File: src/rtl/io_pkg.sv
// Shared types and helpers for the multi-channel I/O interrupt unit.
package io_pkg;

    // Interrupt sequencer states: IDLE waits for a request, PENDING holds R.
    typedef enum logic {
        IDLE    = 1'b0,
        PENDING = 1'b1
    } irq_state_t;

    // Largest supported build; request vectors are padded to this size.
    localparam int MAX_CHANNELS = 16;
    localparam int MAX_REQ      = 2 * MAX_CHANNELS;
    localparam int IDX_W        = $clog2(MAX_REQ);
    localparam int MAX_SEL_W    = $clog2(MAX_CHANNELS);

    // Result of a priority search: found flag plus the winning index.
    typedef struct packed {
        logic             found;
        logic [IDX_W-1:0] idx;
    } irq_pick_t;

    // Channel-select width; a one-channel build still gets a 1-bit select.
    function automatic int sel_width(input int channels);
        return (channels > 1) ? $clog2(channels) : 1;
    endfunction

    // Lowest set bit wins (bit 0 is the highest-priority source).
    function automatic irq_pick_t priority_index(input logic [MAX_REQ-1:0] req);
        irq_pick_t pick;
        pick = '0;
        for (int i = MAX_REQ - 1; i >= 0; i--) begin
            if (req[i]) begin
                pick.found = 1'b1;
                pick.idx   = IDX_W'(i);
            end
        end
        return pick;
    endfunction

endpackage

File: src/rtl/io_channel.sv
// One input character channel (INPR/FGI) and one output channel (OUTR/FGO).
// Device side uses valid/ready: a transfer happens on an edge where both are 1.
// dev_in_ready is !fgi and dev_out_valid is !fgo, so each flag doubles as the
// "buffer full / buffer empty" indication for its side.
module io_channel
    import io_pkg::*;
#(
    parameter int WIDTH = 8
) (
    input  logic             clk,
    input  logic             rst_n,
    input  logic             boot,
    input  logic [WIDTH-1:0] dev_in_data,
    input  logic             dev_in_valid,
    output logic             dev_in_ready,
    output logic [WIDTH-1:0] dev_out_data,
    output logic             dev_out_valid,
    input  logic             dev_out_ready,
    input  logic             inp_stb,
    input  logic             out_stb,
    input  logic [WIDTH-1:0] out_data,
    output logic [WIDTH-1:0] inpr,
    output logic             fgi,
    output logic             fgo
);

    logic [WIDTH-1:0] inpr_q, inpr_d;
    logic [WIDTH-1:0] outr_q, outr_d;
    logic             fgi_q, fgi_d;
    logic             fgo_q, fgo_d;

    // Next-state for both flags and data registers; CPU strobes act only when
    // their flag allows it, and the device side can never collide with them
    // because its handshake is gated by the same flag.
    always_comb begin
        inpr_d = inpr_q;
        outr_d = outr_q;
        fgi_d  = fgi_q;
        fgo_d  = fgo_q;
        if (inp_stb && fgi_q) begin
            fgi_d = 1'b0;
        end else if (dev_in_valid && !fgi_q) begin
            inpr_d = dev_in_data;
            fgi_d  = 1'b1;
        end
        if (out_stb && fgo_q) begin
            outr_d = out_data;
            fgo_d  = 1'b0;
        end else if (dev_out_ready && !fgo_q) begin
            fgo_d = 1'b1;
        end
    end

    // Channel state registers with async reset and synchronous boot.
    always_ff @(posedge clk or negedge rst_n) begin
        if (!rst_n) begin
            inpr_q <= '0;
            outr_q <= '0;
            fgi_q  <= 1'b0;
            fgo_q  <= 1'b1;
        end else if (boot) begin
            inpr_q <= '0;
            outr_q <= '0;
            fgi_q  <= 1'b0;
            fgo_q  <= 1'b1;
        end else begin
            inpr_q <= inpr_d;
            outr_q <= outr_d;
            fgi_q  <= fgi_d;
            fgo_q  <= fgo_d;
        end
    end

    assign dev_in_ready  = !fgi_q;
    assign dev_out_valid = !fgo_q;
    assign dev_out_data  = outr_q;
    assign inpr          = inpr_q;
    assign fgi           = fgi_q;
    assign fgo           = fgo_q;

endmodule

File: src/rtl/io_interrupt_unit.sv
// Multi-channel I/O and priority interrupt unit: CPU strobe decode, IEN,
// the IDLE/PENDING sequencer that drives R, and the latched vector.
module io_interrupt_unit
    import io_pkg::*;
#(
    parameter  int CHANNELS    = 4,
    parameter  int WIDTH       = 8,
    parameter  int ADDR_WIDTH  = 12,
    parameter  int VECTOR_BASE = 0,
    localparam int SEL_W       = sel_width(CHANNELS)
) (
    input  logic                      clock_in,
    input  logic                      reset_n_in,
    input  logic                      boot_in,
    input  logic [CHANNELS*WIDTH-1:0] dev_in_data_in,
    input  logic [CHANNELS-1:0]       dev_in_valid_in,
    output logic [CHANNELS-1:0]       dev_in_ready_out,
    output logic [CHANNELS*WIDTH-1:0] dev_out_data_out,
    output logic [CHANNELS-1:0]       dev_out_valid_out,
    input  logic [CHANNELS-1:0]       dev_out_ready_in,
    input  logic [SEL_W-1:0]          sel_in,
    input  logic                      inp_in,
    input  logic                      out_in,
    input  logic                      ski_in,
    input  logic                      sko_in,
    input  logic                      ion_in,
    input  logic                      iof_in,
    input  logic [WIDTH-1:0]          out_data_in,
    output logic [WIDTH-1:0]          inpr_out,
    output logic                      skip_out,
    input  logic                      boundary_in,
    input  logic                      intack_in,
    output logic                      r_out,
    output logic [ADDR_WIDTH-1:0]     vector_out,
    output logic                      ien_out,
    output logic [CHANNELS-1:0]       fgi_out,
    output logic [CHANNELS-1:0]       fgo_out,
    output logic                      overrun_out,
    output logic                      irq_state_out
);

    logic [CHANNELS-1:0] fgi_w, fgo_w, inp_hit, out_hit;
    logic [WIDTH-1:0]    inpr_w [CHANNELS];
    logic                sel_ok, fgi_sel, fgo_sel;
    logic [MAX_REQ-1:0]  req;
    irq_pick_t           pick;
    logic                take;
    logic [ADDR_WIDTH-1:0] vector_new;

    irq_state_t            state_q, state_d;
    logic                  ien_q, ien_d;
    logic [ADDR_WIDTH-1:0] vector_q, vector_d;
    logic                  overrun_q, overrun_d;

    for (genvar c = 0; c < CHANNELS; c++) begin : g_ch
        io_channel #(.WIDTH(WIDTH)) u_ch (
            .clk          (clock_in),
            .rst_n        (reset_n_in),
            .boot         (boot_in),
            .dev_in_data  (dev_in_data_in[c*WIDTH +: WIDTH]),
            .dev_in_valid (dev_in_valid_in[c]),
            .dev_in_ready (dev_in_ready_out[c]),
            .dev_out_data (dev_out_data_out[c*WIDTH +: WIDTH]),
            .dev_out_valid(dev_out_valid_out[c]),
            .dev_out_ready(dev_out_ready_in[c]),
            .inp_stb      (inp_hit[c]),
            .out_stb      (out_hit[c]),
            .out_data     (out_data_in),
            .inpr         (inpr_w[c]),
            .fgi          (fgi_w[c]),
            .fgo          (fgo_w[c])
        );
    end

    // Decode the CPU strobes onto the addressed channel; an out-of-range
    // select reads as an empty, flagless channel so every strobe is a no-op.
    always_comb begin
        sel_ok   = (int'(sel_in) < CHANNELS);
        inp_hit  = '0;
        out_hit  = '0;
        fgi_sel  = 1'b0;
        fgo_sel  = 1'b0;
        inpr_out = '0;
        if (sel_ok) begin
            inp_hit[sel_in] = inp_in;
            out_hit[sel_in] = out_in;
            fgi_sel         = fgi_w[sel_in];
            fgo_sel         = fgo_w[sel_in];
            inpr_out        = inpr_w[sel_in];
        end
        skip_out  = (ski_in & fgi_sel) | (sko_in & fgo_sel);
        overrun_d = sel_ok & ((inp_in & ~fgi_sel) | (out_in & ~fgo_sel));
    end

    // Priority search over {fgo, fgi}; fgi[0] is the highest-priority source.
    always_comb begin
        req                   = '0;
        req[2*CHANNELS-1:0]   = {fgo_w, fgi_w};
        pick                  = priority_index(req);
        take                  = ien_q & pick.found & boundary_in;
        vector_new            = ADDR_WIDTH'(VECTOR_BASE + int'(pick.idx));
    end

    // Sequencer next state; PENDING ignores requests until acknowledged.
    always_comb begin
        state_d = state_q;
        case (state_q)
            IDLE:    if (take) state_d = PENDING;
            PENDING: if (intack_in) state_d = IDLE;
            default: state_d = IDLE;
        endcase
    end

    // IEN and vector next values; acknowledge overrides any ION/IOF.
    always_comb begin
        ien_d = ien_q;
        if (ion_in) ien_d = 1'b1;
        if (iof_in) ien_d = 1'b0;
        if (state_q == PENDING && intack_in) ien_d = 1'b0;
        vector_d = vector_q;
        if (state_q == IDLE && take) vector_d = vector_new;
    end

    // Sequencer and control registers with async reset and synchronous boot.
    always_ff @(posedge clock_in or negedge reset_n_in) begin
        if (!reset_n_in) begin
            state_q   <= IDLE;
            ien_q     <= 1'b0;
            vector_q  <= '0;
            overrun_q <= 1'b0;
        end else if (boot_in) begin
            state_q   <= IDLE;
            ien_q     <= 1'b0;
            vector_q  <= '0;
            overrun_q <= 1'b0;
        end else begin
            state_q   <= state_d;
            ien_q     <= ien_d;
            vector_q  <= vector_d;
            overrun_q <= overrun_d;
        end
    end

    // Sequencer outputs: R is simply "in PENDING".
    always_comb begin
        r_out         = (state_q == PENDING);
        irq_state_out = state_q;
        vector_out    = vector_q;
        ien_out       = ien_q;
        overrun_out   = overrun_q;
        fgi_out       = fgi_w;
        fgo_out       = fgo_w;
    end

endmodule

File: config.mk
export PLATFORM = ihp-sg13g2
export DESIGN_NAME = io_interrupt_unit
export DESIGN_NICKNAME = d
export VERILOG_FILES = /design/src/rtl/io_pkg.sv /design/src/rtl/io_channel.sv /design/src/rtl/io_interrupt_unit.sv
export SDC_FILE = /design/constraint.sdc
export NUM_CORES = 1
export LEC_CHECK = 0
export ABC_AREA = 1
export BUFFER_PORTS_ARGS = -buffer_cell sg13g2_buf_2
export CAP_MARGIN = 20
export CORE_UTILIZATION = 36
export DETAILED_ROUTE_END_ITERATION = 10
export SLEW_MARGIN = 10
export SYNTH_ARGS = -nofsm -noshare
export SYNTH_HDL_FRONTEND = slang
export SYNTH_SLANG_ARGS = --single-unit
File: constraint.sdc
create_clock -name clock_in -period 0.95 [get_ports clock_in]
set_clock_uncertainty 0.05 [all_clocks]
set_input_delay 0.1425 -clock clock_in [delete_from_list [all_inputs] [get_ports clock_in]]
set_output_delay 0.1425 -clock clock_in [all_outputs]
set_load 0.02 [all_outputs]
==> results by group, run 1 <==
Run status
  • Status: finished with violations
  • Failing checks: max-fanout violations, negative setup slack

Clock network
  • CTS root buffer: buf_4
  • CTS Sinks: 78
  • TritonCTS buffer count: 17
  • CTS tree: built
  • CTS max path bufs: 2
  • Clock latency on the worst-skew pair: around 0.33 ns
  • Number of H-tree levels: 4
  • Worst-path clk slew: 0.04 ns

Worst hold path
  • Hold wc startpoint: dev_in_valid_in[2]
  • Worst Hold Class: in -> reg
  • Hold Path Depth: 4
  • Hold EP: g_ch[2].u_ch.fgi

STA
  • Worst-margin pin slew: 0.209 ns
  • Fin Hold WS: 0.0393 ns
  • Slew headroom: 91.7%
  • Final Max Tran Viols: 0
  • Minimum clock period after layout: 1.17 ns
  • # setup viols final: 30
  • F_max: 858 MHz
  • Max-fanout violation count: 1
  • RSZ-0062 raised after global routing: true
  • Hold Violations, Final: 0
  • Final Cycle Share: 123%
  • Final WS setup: -0.216 ns

Worst setup path
  • Worst reg2reg endpoint: g_ch[1].u_ch.dev_out_data[7]
  • Startpoint Class: flop
  • Worst Reg-to-Reg Cells: 6
  • Cell family with most CP delay: simple AND/OR/NAND/NOR gates
  • Critical path depth in cells: 6
  • Critical R2R Launch: g_ch[1].u_ch.fgo
  • Critical path class: reg -> out
  • Worst path bufs/invs: 1
  • Crit-path most repeated cell: nand2_2
  • Crit Path Max Fanout: 2
  • Reg2reg setup slack: -0.07 ns
  • Crit end category: primary output
  • CP Cell Sequence: nor3_2 -> nor2_2 -> nand2_2 -> nand2_2 -> o21ai_1 -> buf_2
  • Worst path max stage delay: 0.20 ns
  • Crit path required time: roughly 0.76 ns
  • Arr. time, crit path: slightly below 1 ns
  • Critical path's slowest cell: dfrbpq_2
  • CP startpoint: g_ch[0].u_ch.fgo

Global route
  • Largest net degree at the start of global routing: 17
  • Initial antenna violation count: 0
  • Tot GR Track Use: 7.89%
  • Total grt overflow: 0
  • First-pass GRT wire length: 25500 um
  • Vias in the first global route: 3647

Layout
  • Cell Count, Final, Fillers Out: 635
  • Share of layout cells above drive strength 1: 39.1%
  • Syn-to-layout area delta: 53.5%
  • Fin nets: 696
  • Fill cell count: 947
  • Inserted Diodes: 0

Floorplanning
  • N_taps: 0
  • Die area: 0.0289 mm^2
  • Core footprint: 0.0178 mm^2
  • Die Y: roughly 170 um
  • I/O Pins: 134
  • # rows: 35
  • Initial core utilization: 37.0%
  • Die extent in x: between 150 and 200 um

Power
  • Max VDD drop: 10.3 mV
  • Clock share of power: 26.3%
  • Lkg Pwr: 572 nW
  • Sw power: around 0.0015 W
  • Power Dens Cells: 806 mW/mm^2
  • Int Pwr: 0.00662 W
  • Comb pwr share: 14.6%
  • Part of the power in registers: 59.1%
  • Switching power share of the total: 18.6%

Place
  • Port-buffer cells: about 120
  • # placed instances: between 500 and 600
  • HPWL after detailed placement: approximately 12000 um
  • Placer congestion estimate: ~0.53
  • Pre-CTS setup slack: -0.0334 ns

Logic synthesis
  • Synth Area per Inst: 17.1 um^2
  • Share of the synthesized area in the top cell type: 58.1%
  • Yosys reg bits: 78
  • Dominant cell type by area after synthesis: dfrbpq_1
  • Largest cells by area after synthesis: dfrbpq_1 (58%), mux2_1 (7.7%), nand2_1 (7.5%)
  • Synth Instances: 384
  • Synth cell types: 25
  • Register area share after synthesis: 58.1%
  • Post-synthesis cell area: 0.00657 mm^2
  • Synthesis Warnings: 1

Routing
  • Routed vias: 3359
  • Wl on Metal2: ~9600 um
  • Routed WL: 16900 um
  • Drt first pass iters: 4
  • Vias per cell: 5.29
  • # DRC: 0
  • Wire length per cell: 26.6 um
  • Final antenna-violating net count: 0
  • Metal3 wire len: 7030 um
  • Top sig layer: Metal4
  • Metal4 wire length: 193 um
  • DRT iter0 DRCs: 160

Run
  • Maxcap violations: 0
## worst min-delay path: stages
cell and delay, ns:
buf_2 0.07, nor2b_2 0.09, nand2_2 0.04, o21ai_1 0.04
## per-stage QoR
stage / TNS, ns / instance area (um^2) / utilization, % / power (W)
after floorplan: 0 / 6630 / - / 0.00526
after global placement: -0.103 / 8060 / 45.3 / 0.00570
after detailed placement: -0.250 / 8060 / 45.3 / 0.00571
after CTS: -3.04 / 9950 / 56.0 / 0.00812
after global routing: -3.63 / 10100 / 56.8 / 0.00841
final: -1.55 / 10100 / 56.8 / 0.00814
## timing repair
| item | 4_1_cts | 5_1_grt |
|---|---|---|
| hold buffers | 45 | 0 |
| endpoints found under the hold margin | 46 | 0 |
| setup buffers | 46 | 12 |
| setup endpoints to repair | 21 | 61 |
| pin swaps | 26 | 16 |
| gates resized for setup | 74 | 42 |
## cell usage after synthesis, drive strengths merged
cell    number
nand3        8
buf         30
tielo        1
a22oi       16
dfrbpq      78
a21o         1
nand2b       6
a21oi       10
o21ai       44
nor2        20
nand3b       1
mux2        28
nand2       80
nor4         1
nor2b        8
inv         49
nor3         3
## power by group through the flow
| stage | registers (W) | clock network [W] | logic, W |
|---|---|---|---|
| 4_1_cts | 0.00480 | 0.00218 | 0.00114 |
| 2_1_floorplan | 0.00489 | 0 | 0.000370 |
| 3_3_place_gp | 0.00484 | 0 | 0.000861 |
| 3_5_place_dp | 0.00484 | 0 | 0.000870 |
| 5_1_grt | 0.00482 | 0.00232 | 0.00128 |
| 6_report | 0.00481 | 0.00214 | 0.00119 |
## registers in the layout, summed over array words and instances, names as in the netlist
name	cells
g_ch.u_ch.fgo	4
irq_state_out	1
overrun_out	1
g_ch.u_ch.dev_out_data	32
ien_out	1
g_ch.u_ch.inpr	32
vector_out	3
g_ch.u_ch.fgi	4
## logic make-up (layout without fill, tap and decap cells)
family,after synthesis,count (layout),share of synthesized area (%)
flops,78,78,58.1
mux,28,28,7.73
other cells,1,9,0.110
buf+inv,79,322,7.70
compound gates,71,71,10.3
simple gates,127,127,16.0
## cell type report
type,count,area [um^2],area share [%]
clock buffer,17,392,3.88
timing repair buffer,254,3140,31.1
inverter,49,334,3.31
multi-input combinational,226,2300,22.8
sequential,78,3850,38.1
clock inverter,2,10.9,0.108
tie,9,65.3,0.647
## per-layer routing
layer | up-vias | global-route usage, %
Metal5 | - | 0
Metal1 | 1785 | -
Metal3 | 35 | 11.8
Metal4 | 0 | 0
Metal2 | 1539 | 20.7
## layout by cell type (no fill, tap or decap), types with 5 or more instances in the layout
cell type	instances
dfrbpq_2	16
inv_1	40
nand2_2	18
dfrbpq_1	62
dlygate4sd3_1	45
buf_8	46
tielo	9
nand3_1	8
nand2_1	62
buf_4	8
buf_2	129
nor2_2	11
a22oi_1	16
nor2b_1	7
nor2_1	9
nand2b_1	5
inv_4	7
o21ai_1	44
a21oi_1	8
buf_1	40
mux2_1	28
## worst max path at each step
| stage | end | slack [ns] |
|---|---|---|
| 3_3_place_gp | g_ch[2].u_ch.dev_out_data[3] | -0.02 |
| 4_1_cts | skip_out | -0.19 |
| 6_report | skip_out | -0.22 |
| 2_1_floorplan | skip_out | 0.1 |
| 3_5_place_dp | g_ch[2].u_ch.dev_out_data[3] | -0.03 |
| 5_1_grt | skip_out | -0.28 |
(Power assumes the default switching activity.)
==> inputs of run 2 (changes only) <==
--- a/config.mk
+++ b/config.mk
@@ -10,6 +10,7 @@
 export CAP_MARGIN = 20
 export CORE_UTILIZATION = 36
 export DETAILED_ROUTE_END_ITERATION = 10
+export MAX_ROUTING_LAYER = Metal4
 export SLEW_MARGIN = 10
 export SYNTH_ARGS = -nofsm -noshare
 export SYNTH_HDL_FRONTEND = slang
==> results by group, run 2 (synthesized netlist as in run 1, its figures left out) <==
Run status
  • Status: finished with violations
  • Failing checks: max-fanout violations, negative setup slack

STA
  • Minimum clock period after layout: 1.16 ns (-0.00599 ns)
  • Final WS setup: -0.210 ns (+0.00599 ns)
  • F_max: 862 MHz (+0.52%)
  • Slew headroom: 91.6% (about the same)
  • Worst-margin pin slew: 0.210 ns (+0.00108 ns)
  • Hold Violations, Final: 0 (unchanged)
  • Final Cycle Share: 122% (-0.63 points)
  • Final Max Tran Viols: 0 (unchanged)
  • # setup viols final: 30 (unchanged)
  • RSZ-0062 raised after global routing: true
  • Max-fanout violation count: 1 (unchanged)

Floorplanning
  • I/O Pins: 134 (unchanged)
  • # rows: 35 (unchanged)
  • Initial core utilization: 37.0% (unchanged)
  • Die area: 0.0289 mm^2 (unchanged)
  • Die extent in x: 170 um (unchanged)
  • Core footprint: 0.0178 mm^2 (unchanged)
  • Die Y: 170 um (unchanged)
  • N_taps: 0 (unchanged)

Power
  • Power Total: 0.00815 W (+0.16%)
  • Power Dens Cells: 806 mW/mm^2 (about the same)
  • Max VDD drop: 10.3 mV (-0.10%)
  • Lkg Pwr: 572 nW (about the same)

Worst setup path
  • Worst Reg-to-Reg Cells: 6 (unchanged)
  • Crit end category: primary output
  • Worst path bufs/invs: 1 (unchanged)
  • Critical R2R Launch: g_ch[1].u_ch.fgo
  • Crit Path Max Fanout: 2 (unchanged)
  • Worst reg2reg endpoint: g_ch[1].u_ch.dev_out_data[7]
  • Worst path max stage delay: 0.20 ns (about the same)
  • Crit-path most repeated cell: nand2_2
  • CP Cell Sequence: nor3_2 -> nor2_2 -> nand2_2 -> nand2_2 -> o21ai_1 -> buf_2
  • Reg2reg setup slack: -0.07 ns (about the same)
  • Crit path required time: 0.76 ns (about the same)
  • Startpoint Class: flop
  • Critical path class: reg -> out
  • Cell family with most CP delay: simple AND/OR/NAND/NOR gates
  • Critical path's slowest cell: dfrbpq_2
  • Arr. time, crit path: 0.97 ns (about the same)

Run
  • Maxcap violations: 0 (unchanged)

Clock network
  • CTS max path bufs: 2 (unchanged)
  • TritonCTS buffer count: 17 (unchanged)
  • CTS root buffer: buf_4
  • Worst-path clk slew: 0.04 ns (about the same)
  • Clock latency on the worst-skew pair: 0.33 ns (about the same)
  • Number of H-tree levels: 4 (unchanged)
  • CTS Sinks: 78 (unchanged)
  • CTS tree: built

Routing
  • Final antenna-violating net count: 0 (unchanged)
  • DRT iter0 DRCs: 177 (+11%)
  • Routed vias: 3351 (-0.24%)
  • # DRC: 0 (unchanged)
  • Wire length per cell: 26.5 um (-0.11%)
  • Drt first pass iters: 4 (unchanged)
  • Vias per cell: 5.28 (-0.24%)
  • Routed WL: 16800 um (-0.11%)

Layout
  • Syn-to-layout area delta: 53.9%
  • FF+latch area: 0.00385 mm^2 (unchanged)
  • Inserted Diodes: 0 (unchanged)
  • Most frequent cells in the layout: buf_2 (129), nand2_1 (62), dfrbpq_1 (62)
  • Fill cell count: 944 (-0.32%)
  • Share of layout cells above drive strength 1: 39.1% (unchanged)
  • Most common cell after layout, fill and taps aside: buf_2
  • Cell area after layout: 0.0101 mm^2 (+0.22%)
  • Fin nets: 696 (unchanged)
  • Area of the multi-input gates: 0.00230 mm^2 (unchanged)

Global route
  • Initial antenna violation count: 0 (unchanged)
  • Largest net degree at the start of global routing: 17 (unchanged)
  • First-pass GRT wire length: 25500 um (+0.34%)
  • Tot GR Track Use: 10.9% (+3.1 points)
  • Total grt overflow: 0 (unchanged)
  • Vias in the first global route: 3671 (+0.66%)

Place
  • Port-buffer cells: 124 (unchanged)
  • Placed cell areas: 0.00806 mm^2 (unchanged)
  • Placer congestion estimate: 0.662 (+25%)
  • HPWL after detailed placement: 12200 um (unchanged)

Worst hold path
  • Worst Hold Class: in -> reg
  • Hold EP: g_ch[2].u_ch.fgi
  • Hold Path Depth: 4 (unchanged)
  • Hold wc startpoint: dev_in_valid_in[2]
run 2: cell types whose count changed in the layout (fill, tap and decap cells not counted):
cell / delta
buf_16: +1
buf_8: -1
run 2: what timing repair did:
action / CTS / global route
setup buffers: 46 / 12
gates resized for setup: 74 / 43
hold endpoints to repair: 46 / 0
pin swaps: 26 / 16
hold buffers: 45 / 0
setup endpoints to repair: 21 / 61
run 2: layout make-up:
class                           count  share of cell area, %
Sequential cell                    78                   38.1
Timing Repair Buffer              254                   31.3
Multi-Input combinational cell    226                   22.7
Clock buffer                       17                   3.87
Inverter                           49                   3.30
Tie cell                            9                  0.646
Clock inverter                      2                  0.108
run 2: metal layers:
layer,routed length (um),up-vias,track usage (%)
Metal1,-,1787,-
Metal2,9600,1532,20.8
Metal3,7010,32,11.8
Metal4,233,0,0
Metal5,0,-,-
run 2: worst register-to-register path: cells and delay by family (launching register included):
family                 cells  stage delay [ns]
muxes                      1             0.19
and+or+nand+nor            3             0.31
buffers and inverters      2             0.16
DFF                        1             0.19
run 2: power breakdown:
part	total, W	internal (W)	switching, W
clock	0.00215	0.00127	0.000872
sequential	0.00481	0.00472	0.0000860
combinational	0.00120	0.000635	0.000560
run 2: worst max path at each step:
stage,startpoint,to,slack [ns],depth (start not counted)
global route,g_ch[0].u_ch.fgo,skip_out,-0.28,6
floorplan,sel_in[0],skip_out,0.1,6
CTS,g_ch[2].u_ch.fgi,skip_out,-0.19,5
detailed placement,sel_in[1],g_ch[2].u_ch.dev_out_data[3],-0.03,6
global placement,sel_in[1],g_ch[2].u_ch.dev_out_data[3],-0.02,6
finish,g_ch[0].u_ch.fgo,skip_out,-0.21,6
run 2: per-stage QoR:
step                util, %  setup TNS [ns]  hold WS (ns)  setup slack [ns]  cells
floorplan                 -               0         0.151            0.0965    392
global placement       45.3          -0.103         0.216           -0.0171    534
detailed placement     45.3          -0.250         0.216           -0.0334    534
finish                 56.9           -1.50        0.0372            -0.210    635
global route           56.9           -3.65        0.0280            -0.280    635
CTS                    56.0           -3.04        0.0309            -0.186    643
==> inputs of run 3 (changes only) <==
--- a/config.mk
+++ b/config.mk
@@ -11,6 +11,7 @@
 export CORE_UTILIZATION = 36
 export DETAILED_ROUTE_END_ITERATION = 10
 export MAX_ROUTING_LAYER = Metal4
+export REMOVE_ABC_BUFFERS = 1
 export SLEW_MARGIN = 10
 export SYNTH_ARGS = -nofsm -noshare
 export SYNTH_HDL_FRONTEND = slang
==> constraint.sdc (replaced) <==
create_clock -name clock_in -period 0.95 [get_ports clock_in]
set_clock_uncertainty 0.05 [all_clocks]
set_input_delay 0.19 -clock clock_in [delete_from_list [all_inputs] [get_ports clock_in]]
set_output_delay 0.19 -clock clock_in [all_outputs]
set_load 0.02 [all_outputs]
==> results by group, run 3 (synthesized netlist as in run 1, its figures left out) <==
Run status
  • Status: finished with violations
  • Failing checks: max-fanout violations, negative setup slack

Global route
  • Largest net degree at the start of global routing: 17 (unchanged)
  • Tot GR Track Use: 10.9% (-0.029 points)
  • Total grt overflow: 0 (unchanged)
  • Initial antenna violation count: 0 (unchanged)
  • Vias in the first global route: 3517 (-4.2%)
  • First-pass GRT wire length: 25100 um (-1.9%)

Power
  • Lkg Pwr: 574 nW (+0.32%)
  • Max VDD drop: 8.38 mV (-18%)
  • Power Dens Cells: 803 mW/mm^2 (-0.41%)

Routing
  • Routed vias: 3377 (+0.78%)
  • DRT iter0 DRCs: 157 (-11%)
  • # DRC: 0 (unchanged)
  • Wire length per cell: 27.0 um (+1.6%)
  • Vias per cell: 5.38 (+1.9%)
  • Drt first pass iters: 4 (unchanged)
  • Final antenna-violating net count: 0 (unchanged)
  • Routed WL: 16900 um (+0.49%)

Place
  • Port-buffer cells: 124 (unchanged)
  • HPWL after detailed placement: 12700 um (+3.7%)
  • Placer congestion estimate: 0.660 (-0.21%)
  • Pre-CTS setup slack: -0.125 ns (-0.0920 ns)

Layout
  • Inserted Diodes: 0 (unchanged)
  • Syn-to-layout area delta: 53.4%
  • Util after Layout: 56.7% (-0.19 points)
  • Area of the multi-input gates: 0.00230 mm^2 (-0.24%)
  • Most frequent cells in the layout: buf_2 (126), dfrbpq_1 (66), nand2_1 (61)
  • Fin nets: 689 (-1.0%)
  • FF+latch area: 0.00384 mm^2 (-0.19%)
  • Share of layout cells above drive strength 1: 38.9% (-0.20 points)
  • Fill cell count: 945 (+0.11%)
  • Most common cell after layout, fill and taps aside: buf_2

Worst hold path
  • Hold Path Depth: 3 (-1)
  • Hold wc startpoint: inp_in
  • Worst Hold Class: in -> reg
  • Hold EP: overrun_out

Floorplanning
  • N_taps: 0 (unchanged)
  • I/O Pins: 134 (unchanged)
  • Die area: 0.0289 mm^2 (unchanged)
  • # rows: 35 (unchanged)
  • Initial core utilization: 37.0% (unchanged)
  • Die Y: 170 um (unchanged)
  • Die extent in x: 170 um (unchanged)
  • Core footprint: 0.0178 mm^2 (unchanged)

Worst setup path
  • Worst reg2reg endpoint: vector_out[1]
  • Startpoint Class: flop
  • Worst Reg-to-Reg Cells: 9 (+3)
  • Crit Path Max Fanout: 2 (unchanged)
  • Crit path required time: 0.71 ns (-0.05 ns)
  • Reg2reg setup slack: -0.06 ns (about the same)
  • Critical path class: reg -> out
  • Arr. time, crit path: 0.97 ns (about the same)
  • Crit end category: primary output
  • Critical R2R Launch: g_ch[0].u_ch.fgi

Clock network
  • TritonCTS buffer count: 17 (unchanged)
  • Clock latency on the worst-skew pair: 0.34 ns (about the same)
  • CTS max path bufs: 2 (unchanged)
  • CTS tree: built
  • Worst-path clk slew: 0.04 ns (about the same)
  • CTS Sinks: 78 (unchanged)
  • CTS root buffer: buf_4
  • Number of H-tree levels: 4 (unchanged)

STA
  • Minimum clock period after layout: 1.21 ns (+0.0467 ns)
  • Hold Violations, Final: 0 (unchanged)
  • # setup viols final: 32 (+6.7%)
  • Slew headroom: 92.1% (+0.42 points)
  • Max-fanout violation count: 1 (unchanged)
  • F_max: 829 MHz (-3.9%)
  • Final Max Tran Viols: 0 (unchanged)
  • RSZ-0062 raised after global routing: true
  • Final Cycle Share: 127% (+4.9 points)
  • Final WS setup: -0.256 ns (-0.0467 ns)
  • Worst-margin pin slew: 0.199 ns (-0.0106 ns)

Run
  • Maxcap violations: 0 (unchanged)
-- run 3: cell types whose count changed in the layout (fill, tap and decap cells not counted), sizes merged --
cell	before	now
dlygate4sd3	45	38
-- run 3: worst max path at each step --
stage / from / to / slack [ns] / cells past startpoint
after floorplan: g_ch[2].u_ch.fgi / skip_out / -0.04 / 4
after detailed placement: sel_in[1] / inpr_out[3] / -0.13 / 6
after global routing: g_ch[1].u_ch.fgi / skip_out / -0.34 / 5
final: g_ch[0].u_ch.fgo / skip_out / -0.26 / 6
after CTS: g_ch[2].u_ch.fgi / skip_out / -0.28 / 5
after global placement: sel_in[1] / skip_out / -0.12 / 8
-- run 3: per-stage QoR --
stage / power (W) / instance area, um^2 / hold WS [ns] / setup TNS [ns] / instances
5_1_grt: 0.00837 / 10100 / 0.00792 / -4.89 / 628
2_1_floorplan: 0.00523 / 6400 / 0.193 / -0.0380 / 362
6_report: 0.00809 / 10100 / 0.0188 / -2.56 / 628
4_1_cts: 0.00807 / 9740 / 0.00112 / -3.75 / 617
3_3_place_gp: 0.00572 / 8180 / 0.228 / -3.12 / 547
3_5_place_dp: 0.00574 / 8180 / 0.232 / -3.54 / 547
-- run 3: layout make-up --
cell class,count,area share (%)
inverters,49,3.17
clock inverters,2,0.108
repair buffers,247,31.3
clock buffers,17,3.89
tie cells,9,0.648
flip-flops and latches,78,38.1
multi-input cells,226,22.8
-- run 3: metal layers --
layer	global-route usage, %	share of wire, %	wire length [um]	vias up
Metal2	20.8	55	9290	1510
Metal1	-	-	-	1777
Metal3	11.7	41	6910	90
Metal5	-	0	0	-
Metal4	0	4.3	723	0
-- run 3: worst max-delay path, cell delays in order (launching register included) --
cell and delay [ns]:
dfrbpq_2 0.19, nor3_2 0.12, nor2_2 0.07, nand2_2 0.04
nand2_2 0.04, o21ai_1 0.05, buf_2 0.13
-- run 3: repair_timing --
item                                    in CTS  in global routing
setup buffers                               16                 17
endpoints found under the hold margin       36                  1
endpoints found under the setup margin      31                 55
gates resized for setup                     63                 39
pin swaps                                   15                  6
cloned                                       0                  0
hold buffers                                37                  1
-- run 3: where the power goes --
part,switching [W],internal (W)
clock network,0.000843,0.00127
registers,0.0000844,0.00472
logic,0.000553,0.000615
